===== src/rtl/branch_resolve_ctrl.sv =====
// Resolves one branch/JAL/JALR at a time, compares the outcome against the prediction, and issues redirect plus a FLUSH_CYCLES-wide flush.
// Latency: accept at edge N, resolution/redirect at cycle N+1. Backpressure: ex_ready low outside IDLE.
// Optional saturating perf counters under `BR_CTRL_PERF_CNT_EN`; without it both counter ports are tied to 0.
module branch_resolve_ctrl #(
  parameter int unsigned FLUSH_CYCLES = 2,
  parameter int unsigned CNT_W        = 32
) (
  input  logic             clk,
  input  logic             rst_n,
  input  logic             ex_valid,
  output logic             ex_ready,
  input  logic [31:0]      ex_pc,
  input  logic [31:0]      ex_imm,
  input  logic [31:0]      ex_rs1,
  input  logic [31:0]      ex_rs2,
  input  logic [2:0]       ex_cmp_op,
  input  logic             ex_is_jal,
  input  logic             ex_is_jalr,
  input  logic             ex_is_c,
  input  logic             ex_pred_taken,
  input  logic [31:0]      ex_pred_target,
  output logic             res_valid,
  output logic             res_taken,
  output logic [31:0]      res_target,
  output logic             redirect_valid,
  output logic [31:0]      redirect_pc,
  output logic             flush,
  output logic [CNT_W-1:0] perf_br_cnt,
  output logic [CNT_W-1:0] perf_mispred_cnt
);

  typedef enum logic [1:0] {
    S_IDLE    = 2'd0,
    S_RESOLVE = 2'd1,
    S_FLUSH   = 2'd2
  } state_t;

  typedef struct packed {
    logic [31:0] pc;
    logic [31:0] imm;
    logic [31:0] rs1;
    logic [31:0] rs2;
    logic [2:0]  cmp_op;
    logic        is_jal;
    logic        is_jalr;
    logic        is_c;
    logic        pred_taken;
    logic [31:0] pred_target;
  } req_t;

  localparam logic [3:0] FLUSH_LOAD = 4'(FLUSH_CYCLES - 1);

  state_t     state_q, state_d;
  req_t       req_q;
  logic [3:0] flush_cnt_q, flush_cnt_d;
  logic       accept;

  logic        eq, lt_s, lt_u, cond_taken, taken, mispred;
  logic [31:0] target, fall_thru, actual_pc;

  assign ex_ready = rst_n & (state_q == S_IDLE);
  assign accept   = ex_valid & ex_ready;

  always_ff @(posedge clk or negedge rst_n) begin
    if (!rst_n) begin
      req_q <= '0;
    end else if (accept) begin
      req_q <= '{pc:          ex_pc,
                 imm:         ex_imm,
                 rs1:         ex_rs1,
                 rs2:         ex_rs2,
                 cmp_op:      ex_cmp_op,
                 is_jal:      ex_is_jal,
                 is_jalr:     ex_is_jalr,
                 is_c:        ex_is_c,
                 pred_taken:  ex_pred_taken,
                 pred_target: ex_pred_target};
    end
  end

  // Resolution datapath works purely from the registered request.
  always_comb begin
    eq   = (req_q.rs1 == req_q.rs2);
    lt_s = ($signed(req_q.rs1) < $signed(req_q.rs2));
    lt_u = (req_q.rs1 < req_q.rs2);
    case (req_q.cmp_op)
      3'b000:  cond_taken = eq;
      3'b001:  cond_taken = ~eq;
      3'b100:  cond_taken = lt_s;
      3'b101:  cond_taken = ~lt_s;
      3'b110:  cond_taken = lt_u;
      3'b111:  cond_taken = ~lt_u;
      default: cond_taken = 1'b0;
    endcase
    taken = req_q.is_jal | req_q.is_jalr | cond_taken;

    if (req_q.is_jalr) begin
      target = (req_q.rs1 + req_q.imm) & 32'hFFFF_FFFE;
    end else begin
      target = req_q.pc + req_q.imm;
    end
    fall_thru = req_q.pc + (req_q.is_c ? 32'd2 : 32'd4);
    actual_pc = taken ? target : fall_thru;

    mispred = (taken != req_q.pred_taken) |
              (taken & req_q.pred_taken & (target != req_q.pred_target));
  end

  always_ff @(posedge clk or negedge rst_n) begin
    if (!rst_n) begin
      state_q     <= S_IDLE;
      flush_cnt_q <= '0;
    end else begin
      state_q     <= state_d;
      flush_cnt_q <= flush_cnt_d;
    end
  end

  always_comb begin
    state_d     = state_q;
    flush_cnt_d = flush_cnt_q;
    case (state_q)
      S_IDLE: begin
        if (accept) state_d = S_RESOLVE;
      end
      S_RESOLVE: begin
        if (mispred) begin
          flush_cnt_d = FLUSH_LOAD;
          state_d     = (FLUSH_CYCLES <= 1) ? S_IDLE : S_FLUSH;
        end else begin
          state_d = S_IDLE;
        end
      end
      S_FLUSH: begin
        flush_cnt_d = flush_cnt_q - 4'd1;
        // Counter value 1 means this is the final flush cycle.
        if (flush_cnt_q <= 4'd1) state_d = S_IDLE;
      end
      default: state_d = S_IDLE;
    endcase
  end

  always_comb begin
    res_valid      = 1'b0;
    res_taken      = 1'b0;
    res_target     = '0;
    redirect_valid = 1'b0;
    redirect_pc    = '0;
    flush          = 1'b0;
    case (state_q)
      S_RESOLVE: begin
        res_valid  = 1'b1;
        res_taken  = taken;
        res_target = actual_pc;
        if (mispred) begin
          redirect_valid = 1'b1;
          redirect_pc    = actual_pc;
          flush          = 1'b1;
        end
      end
      S_FLUSH: flush = 1'b1;
      default: ;
    endcase
  end

`ifdef BR_CTRL_PERF_CNT_EN
  localparam logic [CNT_W-1:0] CNT_ONE = {{(CNT_W-1){1'b0}}, 1'b1};

  logic [CNT_W-1:0] br_cnt_q, mis_cnt_q;

  always_ff @(posedge clk or negedge rst_n) begin
    if (!rst_n) begin
      br_cnt_q  <= '0;
      mis_cnt_q <= '0;
    end else begin
      if (res_valid && (br_cnt_q != '1))       br_cnt_q  <= br_cnt_q + CNT_ONE;
      if (redirect_valid && (mis_cnt_q != '1)) mis_cnt_q <= mis_cnt_q + CNT_ONE;
    end
  end

  assign perf_br_cnt      = br_cnt_q;
  assign perf_mispred_cnt = mis_cnt_q;
`else
  assign perf_br_cnt      = '0;
  assign perf_mispred_cnt = '0;
`endif

endmodule

===== config.mk =====
export PLATFORM = asap7
export DESIGN_NAME = branch_resolve_ctrl
export DESIGN_NICKNAME = d
export VERILOG_FILES = /design/src/rtl/branch_resolve_ctrl.sv
export SDC_FILE = /design/constraint.sdc
export NUM_CORES = 1
export LEC_CHECK = 0
export ABC_CLOCK_PERIOD_IN_PS = 768
export BUFFER_PORTS_ARGS = -buffer_cell BUFx4_ASAP7_75t_R
export CAP_MARGIN = 20
export CORE_MARGIN = 1
export CORE_UTILIZATION = 30
export CORNER = BC
export CTS_CLUSTER_DIAMETER = 10
export DETAILED_ROUTE_END_ITERATION = 6
export GPL_TIMING_DRIVEN = 1
export SLEW_MARGIN = 5
export SYNTH_ARGS = -nofsm -noshare
export SYNTH_HDL_FRONTEND = slang
export SYNTH_SLANG_ARGS = --single-unit

===== constraint.sdc =====
# times in ps, capacitances in fF
create_clock -name clk -period 768 [get_ports clk]
set_clock_uncertainty 15 [all_clocks]
set_input_delay 76.8 -clock clk [delete_from_list [all_inputs] [get_ports clk]]
set_output_delay 76.8 -clock clk [all_outputs]
set_load 5 [all_outputs]

Yosys cells after proc, flatten, opt, wreduce, memory -nomap -nowiden
Cells that the tools add are included.

storage, ports and cells
  flip-flop bits (word level) = 173
  logic and storage cells = 65

operators by class
  add/subtract/negate cells = 4
  order comparisons = 3
  equality and inequality tests = 13
  mux-type cells = 18
  bitwise logic cells = 10
  reductions and logical operators = 5

operator list
  operator                                                        number
  2-to-1 mux 32 bit                                               5
  adder 32 bit                                                    2
  < comparator 32 bit                                             2
  adder 32 x 3 -> 32 bit                                          1
  equality test 32 bit                                            1
  != test 32 bit                                                  1
  equality test 3 bit, second input constant                      4
  one-hot mux 4 bit (2 select lines)                              1
  2-to-1 mux 2 bit                                                3
  != test 2 bit, second input constant                            3
  one-hot mux 1 bit (6 select lines)                              1
  one-hot mux 2 bit (3 select lines)                              1
  AND 1 bit                                                       4
  less-or-equal comparator 4 x 1 -> 1 bit, second input constant  1
  2-to-1 mux 1 bit                                                4
  2-to-1 mux 4 bit                                                1
  AND reduction 2 bit                                             2
  subtractor 4 x 1 -> 4 bit, second input constant                1
  equality test 3 x 1 -> 1 bit, second input constant             1
  logical NOT 3 bit                                               1
  2-to-1 mux 3 bit                                                1
  inverter 1 bit                                                  3
  bitwise OR 1 bit                                                3
  equality test 2 x 1 -> 1 bit, second input constant             1
  other kinds (5)                                                 5

Longest topological paths before layout
Gate-level depths: netlist of the first run.

  depth in word-level cells = 9
  mapped depth = 16
  gate-level depth less buffers = 14

Worst setup path after synthesis of the first run
Ideal clock, no wire load.

  kind = reg2out
  from = register req_q[104] in the netlist's numbering
  to = output port flush
  arrival time = 425.2 ps
  setup slack = 251.0 ps
  cell stages (with the launch flop) = 17
  buffers on the path = 2
  cell sequence = DFFASRHQNx1 -> BUFx2 -> INVx1 -> FAx1 -> MAJx2 -> MAJx2 -> OA221x2 -> OA211x2 -> OR5x1 -> OA211x2 -> OA21x2 -> XNOR2x1 -> OR5x1 -> OR5x1 -> AND3x1 -> BUFx6f -> OR2x2

on the way
  cells in the longest elaborated chain, start to end = 7
  elaborated cells between the ends (all ways) = 8
  classes of those cells = add/sub (2); eq/ne (1); mux (3); bitwise (2)

RTL lines
  element                                 RTL line  text
  start, declared                         54        req_t req_q;
  start signal, assigned                  68        req_q <= '{pc: ex_pc,
  adder 32 bit (on tied branches)         100, 98
  2-to-1 mux 32 bit (*)                   97        if (req_q.is_jalr) begin
  != test 32 bit (*)                      106       (taken & req_q.pred_taken & (target != req_q.pred_target));
  AND 1 bit (*)                           106
  bitwise OR 1 bit (*)                    105       mispred = (taken != req_q.pred_taken) |
  2-to-1 mux 1 bit (*)                    155       if (mispred) begin
  one-hot mux 1 bit (2 select lines) (*)  150       case (state_q)
  end, declared                           27        output logic flush,

Mark *: on every way between the ends. The rest lies on a longest branch, timed or not.

Worst setup path in the final report of the first run
  from = register req_q[104] in the netlist's numbering
  to = output port redirect_pc[2]

on the way
  cells in the longest elaborated chain, start to end = 7
  elaborated cells between the ends (all ways) = 9
  classes of those cells = add/sub (2); eq/ne (1); mux (4); bitwise (2)

RTL lines
  element                          RTL line  text
  adder 32 bit (on tied branches)  100, 98
  2-to-1 mux 32 bit (*)            97
  != test 32 bit                   106
  AND 1 bit                        106
  bitwise OR 1 bit                 105
  2-to-1 mux 32 bit (*)            155
  2-to-1 mux 32 bit (*)            150
  end, declared                    26        output logic [31:0] redirect_pc,

Marks and branches as above.

==> impl_metrics.tcl, run 1 <==
set metrics [dict create \
    status "complete, no violations" \
    synth_area_per_cell_um2 0.125 \
    hold_viol_final 0 \
    track_usage 0.0892 \
    arrival_ps 604 \
    dieWidth_um 31.6 \
    drt-initial-drc-count 522 \
    finalPower_uw 4350 \
    synth_top_area_share 0.250 \
    avgViaCountPerCell 7.73 \
    diodes 0 \
    synth_seq_area_share 0.250 \
    route.m3.wl_mm 3.39 \
    first_global_vias 18681 \
    num-nets-final 2596 \
    firstDrtPassIters 7 \
    cap_violations 0 \
    synth_cell_type_count 52 \
    grt_max_degree 107 \
    clock-sinks 173 \
    routed_wl_mm 7.57 \
    setup_viol 0 \
    place.gp.congestion 0.605 \
    ios 303 \
    setup_ws_ps 71.9 \
    p_leak_uw 0.176 \
    synth_seq_cells 173 \
    fin_crit_sh 0.906 \
    core_area_um2 869 \
    cpMaxStageDelayCell "OR5x1" \
    period_minus_slack_ps 696 \
    htree_levels 4 \
    cp_max_fo 20 \
    dpl.hpwl_mm 6.04 \
    portBuffers 238 \
    wl_m4_um 689 \
    cp_data_required_time_ps 676 \
    ys_warn_count 1 \
    cts_tree "done" \
    synthCells 2096 \
    yosys.area.top_type "DFFASRHQNx1" \
    wire_per_inst_um 2.79 \
    grt_first_pass_wirelength_mm 11.0 \
    crit_path_max_incr_delay_ps 65 \
    worst_pin_slew_ps 222 \
    m2_length_mm 3.19 \
    synth_area_leaders "DFFASRHQNx1 (25%), AO21x1 (7.8%), XNOR2x2 (7.0%), NOR2x1 (6.8%), BUFx2 (6.0%)" \
    worst_hold_path_type "in2reg" \
    grt_setup_unrepaired "false" \
    pre_cts_ws_ps 143 \
    cp_cell_sequence "INVx1 -> FAx1 -> MAJx2 -> OAI21x1 -> AOI221x1 -> OR3x1 -> AND4x1 -> OR5x1 -> AO21x1 -> AND3x1 -> OR5x1 -> OR5x1 -> AND2x2 -> AND2x2 -> BUFx4" \
    max_slew_margin 0.306 \
    ir_drop_mv 3.77 \
    cts_root_buf "BUFx8" \
    synth_ff_type "DFFASRHQNx1" \
    ys_async_sr_fraction 1.00 \
    vias 20961 \
    post_cts.repair.setup_buffers 0 \
    num_rows 109 \
    drive_gt1_frac 0.381 \
    areaGrowthSynthToFinish_pct 14.6 \
    synth_area_um2 262 \
    grt_overflow 0 \
    crit_type "reg2out" \
    die_area_um2 997 \
    clk_pin_slew_ps 13 \
    clockBufferDepth 2 \
    clkLatencyLatePin_ps 73 \
    remaining_drc_errors 0 \
    fin_tns_setup_ps 0 \
    die_h_um 31.6 \
    end_kind "output pin" \
    drtAntennaViolNets 0 \
    initial_utilization 0.302 \
    crit_top_cell "OR5x1" \
    max_freq_mhz 1440 \
    power.density_nw_per_um2 14500 \
    cts_buffers 17 \
    finalMaxSlewViolations 0 \
    worstSetupStartpointType "register" \
]
through the flow:
step	cell area, um^2	utilization	hold WS (ps)	std cells
2_1_floorplan	273	-	35.4	2331
3_3_place_gp	288	0.331	38.4	2612
3_5_place_dp	288	0.331	37.9	2612
4_1_cts	301	0.346	0.373	2710
5_1_grt	301	0.346	3.82	2710
6_report	301	0.346	5.62	2710
where the power goes:
part / switching (uW) / total, uW / internal (uW) / leakage [uW]
combinational: 1410 / 3010 / 1590 / 0.150
clock: 172 / 392 / 220 / 0.00661
sequential: 420 / 955 / 536 / 0.0198
total: 2010 / 4350 / 2350 / 0.176
sequential cells by signal, summed over array words and instances, names as in the netlist:
signal	count
flush_cnt_q	4
state_q	2
req_q	167
final timing paths:
path | startpoint | endpoint | slack (ps) | cells past startpoint
min in group asynchronous | rst_n | req_q[134]$_DFFE_PN0P_ | 17 | 2
hold / removal | ex_pc[7] | req_q[142]$_DFFE_PN0P_ | 6 | 2
setup / recovery | req_q[104]$_DFFE_PN0P_ | redirect_pc[2] | 72 | 15
max in group asynchronous | rst_n | req_q[5]$_DFFE_PN0P_ | 569 | 4
hold reg to reg | flush_cnt_q[3]$_DFFE_PN0P_ | state_q[1]$_DFFE_PN0P_ | 36 | 2
setup reg to reg | req_q[104]$_DFFE_PN0P_ | flush_cnt_q[3]$_DFFE_PN0P_ | 237 | 14
critical path, delay by kind of cell, from the launching register on:
kind,cells,cell delay (ps)
AO/OA/AOI/OAI,3,76
flip-flops,1,61
buffers and inverters,2,49
adder cells (fa/ha/maj),2,55
AND/OR/NAND/NOR,8,275
synthesized netlist by cell type, types with 4 or more instances:
library cell and count:
AND2x2 124, AND3x1 92, AND4x1 44, AND5x1 14
AO211x2 15, AO21x1 234, AO221x1 13, AO22x1 11
AO31x2 4, AO32x1 8, AOI211x1 22, AOI21x1 20
AOI221x1 4, AOI22x1 13, BUFx2 217, BUFx3 15
BUFx4f 4, BUFx6f 5, DFFASRHQNx1 173, INVx1 97
MAJx2 30, NAND2x1 78, NAND3x1 6, NOR2x1 205
NOR3x1 9, OA211x2 52, OA21x2 54, OA221x2 7
OA22x2 34, OA31x2 5, OAI21x1 42, OAI22x1 16
OR2x2 59, OR3x1 89, OR4x1 59, OR5x1 18
XNOR2x2 114, XOR2x2 73
area by class of cell:
type | instances | area, um^2
fill | 4169 | 568
multi-input combinational | 1583 | 174
sequential | 173 | 65.6
timing repair buffer | 315 | 30.3
tie | 237 | 10.4
tap | 273 | 7.96
clock buffer | 18 | 5.38
inverter | 97 | 4.26
clock inverter | 14 | 2.71
metal layers:
metal,vias to the layer above,share of wire,GRT usage
M1,7709,-,-
M2,11659,0.42,0.223
M3,1394,0.45,0.165
M4,199,0.091,0.0239
M5,0,0.039,0.0257
M6,0,0,0
M7,-,0,0
repair_timing:
item                                   4_1_cts  5_1_grt
hold buffers                                66        0
endpoints found under the hold margin       79        0
resized for setup                            0        0
kinds of logic (layout without fill, tap and decap cells):
| logic type | Yosys count | count (layout) | synth area share |
|---|---|---|---|
| AND/OR/NAND/NOR | 802 | 802 | 0.282 |
| AO/OA/AOI/OAI | 559 | 559 | 0.249 |
| buffers and inverters | 338 | 444 | 0.0860 |
| XOR/XNOR | 190 | 190 | 0.116 |
| flip-flops | 173 | 173 | 0.250 |
| adder cells (fa/ha/maj) | 32 | 32 | 0.0166 |
| other | 2 | 237 | 0.000333 |
layout by cell type, fill, tap and decap left out, drive strengths merged, types with 64 or more instances in the layout:
master	Yosys	routed
AND3	93	93
XNOR2	115	115
XOR2	75	75
NAND2	78	78
OR3	90	90
INV	97	105
NOR2	206	206
TIEHI	1	173
AO21	235	235
AND2	125	125
TIELO	1	64
BUF	241	333
DFFASRHQN	173	173
(Power assumes the default switching activity.)
==> run 2: changes to the inputs <==
Settings changed: ABC_AREA from default to 1, SKIP_LAST_GASP from default to 1.
==> run 2 against run 1 <==
First-iteration DRC count is 34% lower. Clock-buffer cell count fell by 1. Non-clock buffer count down 21. Register-to-register slack better by 57 ps. Cell count increased by 16%. Maximum frequency grew 11%. Critical path type unchanged. Sequential share of layout area is 1.7 points lower. Largest cell class unchanged. Synthesized area up 8.7%. Hold slack worse by 3.0 ps. Via count is 3.4% higher.
==> impl_metrics.tcl, run 2 <==
set metrics [dict create \
    first_global_vias 19075 \
    p_leak_uw 0.182 \
    whs_ps 2.58 \
    portBuffers 238 \
    cap_violations 0 \
    drive_gt1_frac 0.212 \
    synth_cell_type_count 40 \
    p_seq_frac 0.181 \
    clock-sinks 173 \
    ys_async_sr_fraction 1.00 \
    arrival_ps 537 \
    drt-initial-drc-count 344 \
    setup_viol 0 \
    firstDrtPassIters 4 \
    num_rows 113 \
    final_cell_count_no_fill 3136 \
    finalMaxSlewViolations 0 \
    fin_tns_setup_ps 0 \
    synth_ff_type "DFFASRHQNx1" \
    ir_drop_mv 4.18 \
    ys_warn_count 1 \
    largest_reg_flops 167 \
    top_register "req_q" \
    track_usage 0.0877 \
    synth_area_per_cell_um2 0.114 \
    core_area_um2 939 \
    cts_resized 0 \
    fin_crit_sh 0.818 \
    hold_viol_final 0 \
    remaining_drc_errors 0 \
    power.density_nw_per_um2 14900 \
    synth_seq_cells 173 \
    top_regs "req_q x167, flush_cnt_q x4, state_q x2" \
    cts_buffers 17 \
    initial_utilization 0.304 \
    grt_first_pass_wirelength_mm 11.4 \
    place_area_um2 313 \
    max_freq_mhz 1590 \
    yosys.area.top_type "DFFASRHQNx1" \
    cts_tree "done" \
    die_area_um2 1080 \
    wire_per_inst_um 2.54 \
    internal_power_uw 2180 \
    synth_area_leaders "DFFASRHQNx1 (23%), NOR2x1 (11%), NAND2x1 (9.7%), AOI21x1 (8.5%), OAI21x1 (7.6%)" \
    drtAntennaViolNets 0 \
    synth_area_um2 285 \
    htree_levels 4 \
    wl_m4_um 643 \
    num-nets-final 3012 \
    dieWidth_um 32.8 \
    crit_type "reg2out" \
    dpl.hpwl_mm 6.63 \
    areaGrowthSynthToFinish_pct 14.1 \
    grt_max_degree 79 \
    synthCells 2495 \
    diodes 0 \
    route.m3.wl_mm 3.52 \
    netlist_top_cells_count "NOR2x1 (364), INVx1 (318), NAND2x1 (315)" \
    p_switching_uw 2670 \
    clkLatencyLatePin_ps 85 \
    yosysMostFrequentCell "NOR2x1" \
    worst_pin_slew_ps 178 \
    cp_max_fo 24 \
    cts_root_buf "BUFx8" \
    pwr-share-comb 0.734 \
    routed_wl_mm 7.96 \
    final_cell_area_um2 326 \
    switching_share 0.550 \
    status "complete, no violations" \
    clk_pin_slew_ps 17 \
    worst_hold_path_type "in2reg" \
    synth_seq_area_share 0.230 \
    end_kind "output pin" \
    avgViaCountPerCell 6.91 \
    place.gp.congestion 0.603 \
    grt_overflow 0 \
    vias 21665 \
    m2_length_mm 3.37 \
    clockBufferDepth 2 \
    placed_cells 3062 \
    grt_setup_unrepaired "false" \
    cp_data_required_time_ps 676 \
    period_minus_slack_ps 628 \
    worstSetupStartpointType "register" \
    die_h_um 32.8 \
    final_common_cell "NOR2x1" \
    synth_top_area_share 0.230 \
    final_cell_mix "NOR2x1 (364), INVx1 (316), NAND2x1 (315)" \
    ios 303 \
    max_slew_margin 0.444 \
    power_frac_clock 0.085 \
]
## run 2: cell families (layout without fill, tap and decap cells)
kind of cell,after synthesis,count (layout),synth area share
compound gates,655,655,0.250
xor+xnor,155,155,0.0872
fa+ha+maj,18,18,0.00879
buf+inv,531,654,0.108
flops,173,173,0.230
other cells,2,237,0.000307
simple gates,961,961,0.316
## run 2: final timing paths
path | from | to | slack, ps | depth (start not counted)
setup / recovery | req_q[112]$_DFFE_PN0P_ | flush | 140 | 18
hold / removal | ex_rs2[16] | req_q[55]$_DFFE_PN0P_ | 3 | 3
setup reg to reg | req_q[112]$_DFFE_PN0P_ | flush_cnt_q[2]$_DFFE_PN0P_ | 294 | 18
hold reg to reg | flush_cnt_q[3]$_DFFE_PN0P_ | flush_cnt_q[3]$_DFFE_PN0P_ | 28 | 1
max in group asynchronous | rst_n | req_q[4]$_DFFE_PN0P_ | 583 | 3
min in group asynchronous | rst_n | req_q[64]$_DFFE_PN0P_ | 4 | 2
## run 2: routing by layer
layer / vias up / GRT usage / share of wire
M7: - / 0 / 0
M6: 0 / 0 / 0
M5: 2 / 0.0329 / 0.054
M4: 232 / 0.0201 / 0.081
M3: 1117 / 0.160 / 0.44
M2: 11981 / 0.219 / 0.42
M1: 8333 / - / -
## run 2: final cells by class
| class | instances | area [um^2] |
|---|---|---|
| well taps | 283 | 8.25 |
| tie cells | 237 | 10.4 |
| multi-input cells | 1789 | 189 |
| clock buffers | 17 | 5.31 |
| fillers | 4747 | 613 |
| inverters | 328 | 14.5 |
| repair buffers | 294 | 28.8 |
| flip-flops and latches | 173 | 65.6 |
| clock inverters | 15 | 3.81 |
## run 2: what timing repair did
item / CTS / global route
hold endpoints to repair: 0 / 56
hold buffers: 0 / 42
setup buffers: 0 / 0
## run 2: worst max-delay path: stages (launching register included)
cell         delay (ps)
DFFASRHQNx1          79
XOR2x2               45
NAND2x2              15
OAI21x1              20
AOI21x1              24
OAI21x1              31
NAND2x1              21
INVx1                10
NOR2x1               13
OAI21x1               9
NAND2x1              13
NOR3x1               11
NAND3x1              14
NOR2x1               12
NAND2x1              11
OAI21x1              12
BUFx3                38
OAI21x1              30
BUFx4                30
## run 2: stage by stage
stage | utilization | power, uW | setup slack (ps)
3_3_place_gp | 0.334 | 4410 | 216
3_5_place_dp | 0.334 | 4420 | 211
5_1_grt | 0.347 | 5040 | 120
6_report | 0.347 | 4850 | 140
4_1_cts | 0.343 | 4840 | 142
2_1_floorplan | - | 4020 | 289
## run 2: power by group through the flow
stage	registers, uW	logic [uW]	clock network [uW]
2_1_floorplan	665	3350	0
3_3_place_gp	883	3530	0
3_5_place_dp	884	3540	0
4_1_cts	879	3550	415
5_1_grt	897	3710	431
6_report	879	3560	413
==> run 3: changes to the inputs <==
Settings changed: ABC_AREA 1 to 0, ABC_CLOCK_PERIOD_IN_PS 768 to 530.
Clock period 768 ps to 530 ps, I/O delays scaled along.
==> run 3 against run 2 <==
The flow now finishes with violations (setup timing). First-iteration DRC count grew 68%. Power up 38%. Clock power rose by 44%.
==> impl_metrics.tcl, run 3 (synthesis results as in run 1) <==
set metrics [dict create \
    status "finished, violations left" \
    violations "setup timing" \
    power.density_nw_per_um2 20000 \
    grt_first_pass_wirelength_mm 11.6 \
    routed_wl_mm 7.91 \
    finalPower_uw 6690 \
    cp_data_required_time_ps 462 \
    crit_start "req_q[112]$_DFFE_PN0P_" \
    final_common_cell "BUFx2" \
    wire_per_inst_um 2.55 \
    fin_tns_setup_ps -1320 \
    ios 303 \
    track_usage 0.0934 \
    worst_pin_slew_ps 266 \
    hold_path_end "req_q[95]$_DFFE_PN0P_" \
    initial_utilization 0.302 \
    route.m3.wl_mm 3.70 \
    clkLatencyLatePin_ps 68 \
    hold_start "ex_rs1[24]" \
    cts_root_buf "BUFx8" \
    areaGrowthSynthToFinish_pct 27.6 \
    ir_drop_mv 6.26 \
    drive_gt1_frac 0.469 \
    grt_overflow 0 \
    die_h_um 31.6 \
    final_cell_area_um2 335 \
    clockBufferDepth 2 \
    finalMaxSlewViolations 0 \
    worstSetupStartpointType "register" \
    hold_viol_final 0 \
    r2r_slack_ps 51 \
    routed.top_layer "M6" \
    cts_tree "done" \
    max_freq_mhz 1740 \
    htree_levels 4 \
    period_minus_slack_ps 574 \
    num-nets-final 2989 \
    setup_ws_ps -44.3 \
    place.gp.congestion 0.610 \
    min_path_cells 3 \
    drt-initial-drc-count 579 \
    dieWidth_um 31.6 \
    cts_buffers 17 \
    top_regs "req_q x167, flush_cnt_q x4, state_q x2" \
    final_cell_mix "BUFx2 (309), AO21x1 (234), BUFx4 (220)" \
    firstDrtPassIters 5 \
    drtAntennaViolNets 0 \
    wl_m4_um 753 \
    pre_cts_ws_ps 2.35 \
    place_area_um2 298 \
    grt_setup_unrepaired "true" \
    vias 22555 \
    timing.rr.start "req_q[112]$_DFFE_PN0P_" \
    portBuffers 238 \
    r2r_cells 16 \
    max_slew_margin 0.169 \
    setup_viol 34 \
    core_area_um2 869 \
    clock-sinks 173 \
    num_rows 109 \
    p_leak_uw 0.205 \
    grt_max_degree 77 \
    cp_max_fo 7 \
    cap_violations 0 \
    clk_pin_slew_ps 13 \
    avgViaCountPerCell 7.27 \
    num-fill-cells 4298 \
    fin_crit_sh 1.08 \
    dpl.hpwl_mm 6.39 \
    end_kind "output pin" \
    diodes 0 \
    m2_length_mm 3.21 \
    r2r_end "flush_cnt_q[1]$_DFFE_PN0P_" \
    crit_type "reg2out" \
    die_area_um2 997 \
    top_register "req_q" \
    largest_reg_flops 167 \
    arrival_ps 506 \
    remaining_drc_errors 0 \
    worst_hold_path_type "in2reg" \
    first_global_vias 20412 \
]
## run 3: cell count changes in the layout (fill, tap and decap cells not counted), sizes merged, moves of 52 or more
cell / previous run / this run
BUF: 311 / 726
AND2: 63 / 127
OR2: 4 / 59
OR4: 3 / 59
OR3: 0 / 90
OA211: 0 / 52
NAND2: 323 / 78
INV: 333 / 102
AOI21: 207 / 20
OAI21: 186 / 42
NOR2: 372 / 206
## run 3: how the worst max path moves through the flow
stage / end / slack (ps) / depth (start not counted)
after floorplan: flush / 37 / 16
after global placement: redirect_pc[2] / 9 / 13
after detailed placement: redirect_pc[0] / 2 / 13
after CTS: redirect_pc[29] / -50 / 16
after global routing: flush / -59 / 16
final: flush / -44 / 15
## run 3: power by group
part           leakage, uW  switching, uW  total, uW  internal, uW
combinational        0.178           2400       4970          2570
sequential          0.0198            344       1120           776
clock              0.00709            248        593           344
total                0.205           3000       6690          3690
## run 3: metal layers
layer | track usage | up-vias
M7 | 0 | -
M5 | 0.0226 | 3
M2 | 0.228 | 12437
M4 | 0.0232 | 189
M1 | - | 8496
M6 | 0 | 0
M3 | 0.182 | 1430
## run 3: stage by stage
stage	hold WS, ps	utilization	cells
6_report	5.20	0.385	3103
5_1_grt	0.678	0.385	3103
4_1_cts	0.00763	0.381	3065
3_5_place_dp	38.2	0.343	2726
3_3_place_gp	38.3	0.343	2726
2_1_floorplan	21.1	-	2331
## run 3: cell type report
class                      count  area, um^2  share of cell area
clock buffer                  20        5.95              0.0178
clock inverter                12        2.78             0.00832
inverter                      97        4.26              0.0127
multi-input combinational   1585         175               0.524
sequential                   173        65.6               0.196
tap                          273        7.96              0.0238
tie                          237        10.4              0.0310
timing repair buffer         706        62.5               0.187
## run 3: timing repair
action                                  in CTS  in global routing
endpoints found under the setup margin      41                 44
setup buffers                               16                 18
hold endpoints to repair                   175                 20
gates cloned                                 2                  0
pin swaps                                   21                 12
hold buffers                               289                 20
gates resized for setup                     45                 10
## run 3: worst max-delay path, stage by stage (launching register included)
cell and delay (ps):
DFFASRHQNx1 62, BUFx3 27, XOR2x2 28, AND2x2 18
AND5x1 33, AOI211x1 21, AND3x1 20, OR4x1 34
AND2x2 19, OR5x1 35, OR5x1 34, OR5x1 36
BUFx6f 18, AND3x4 21, OR2x2 18, BUFx6f 14
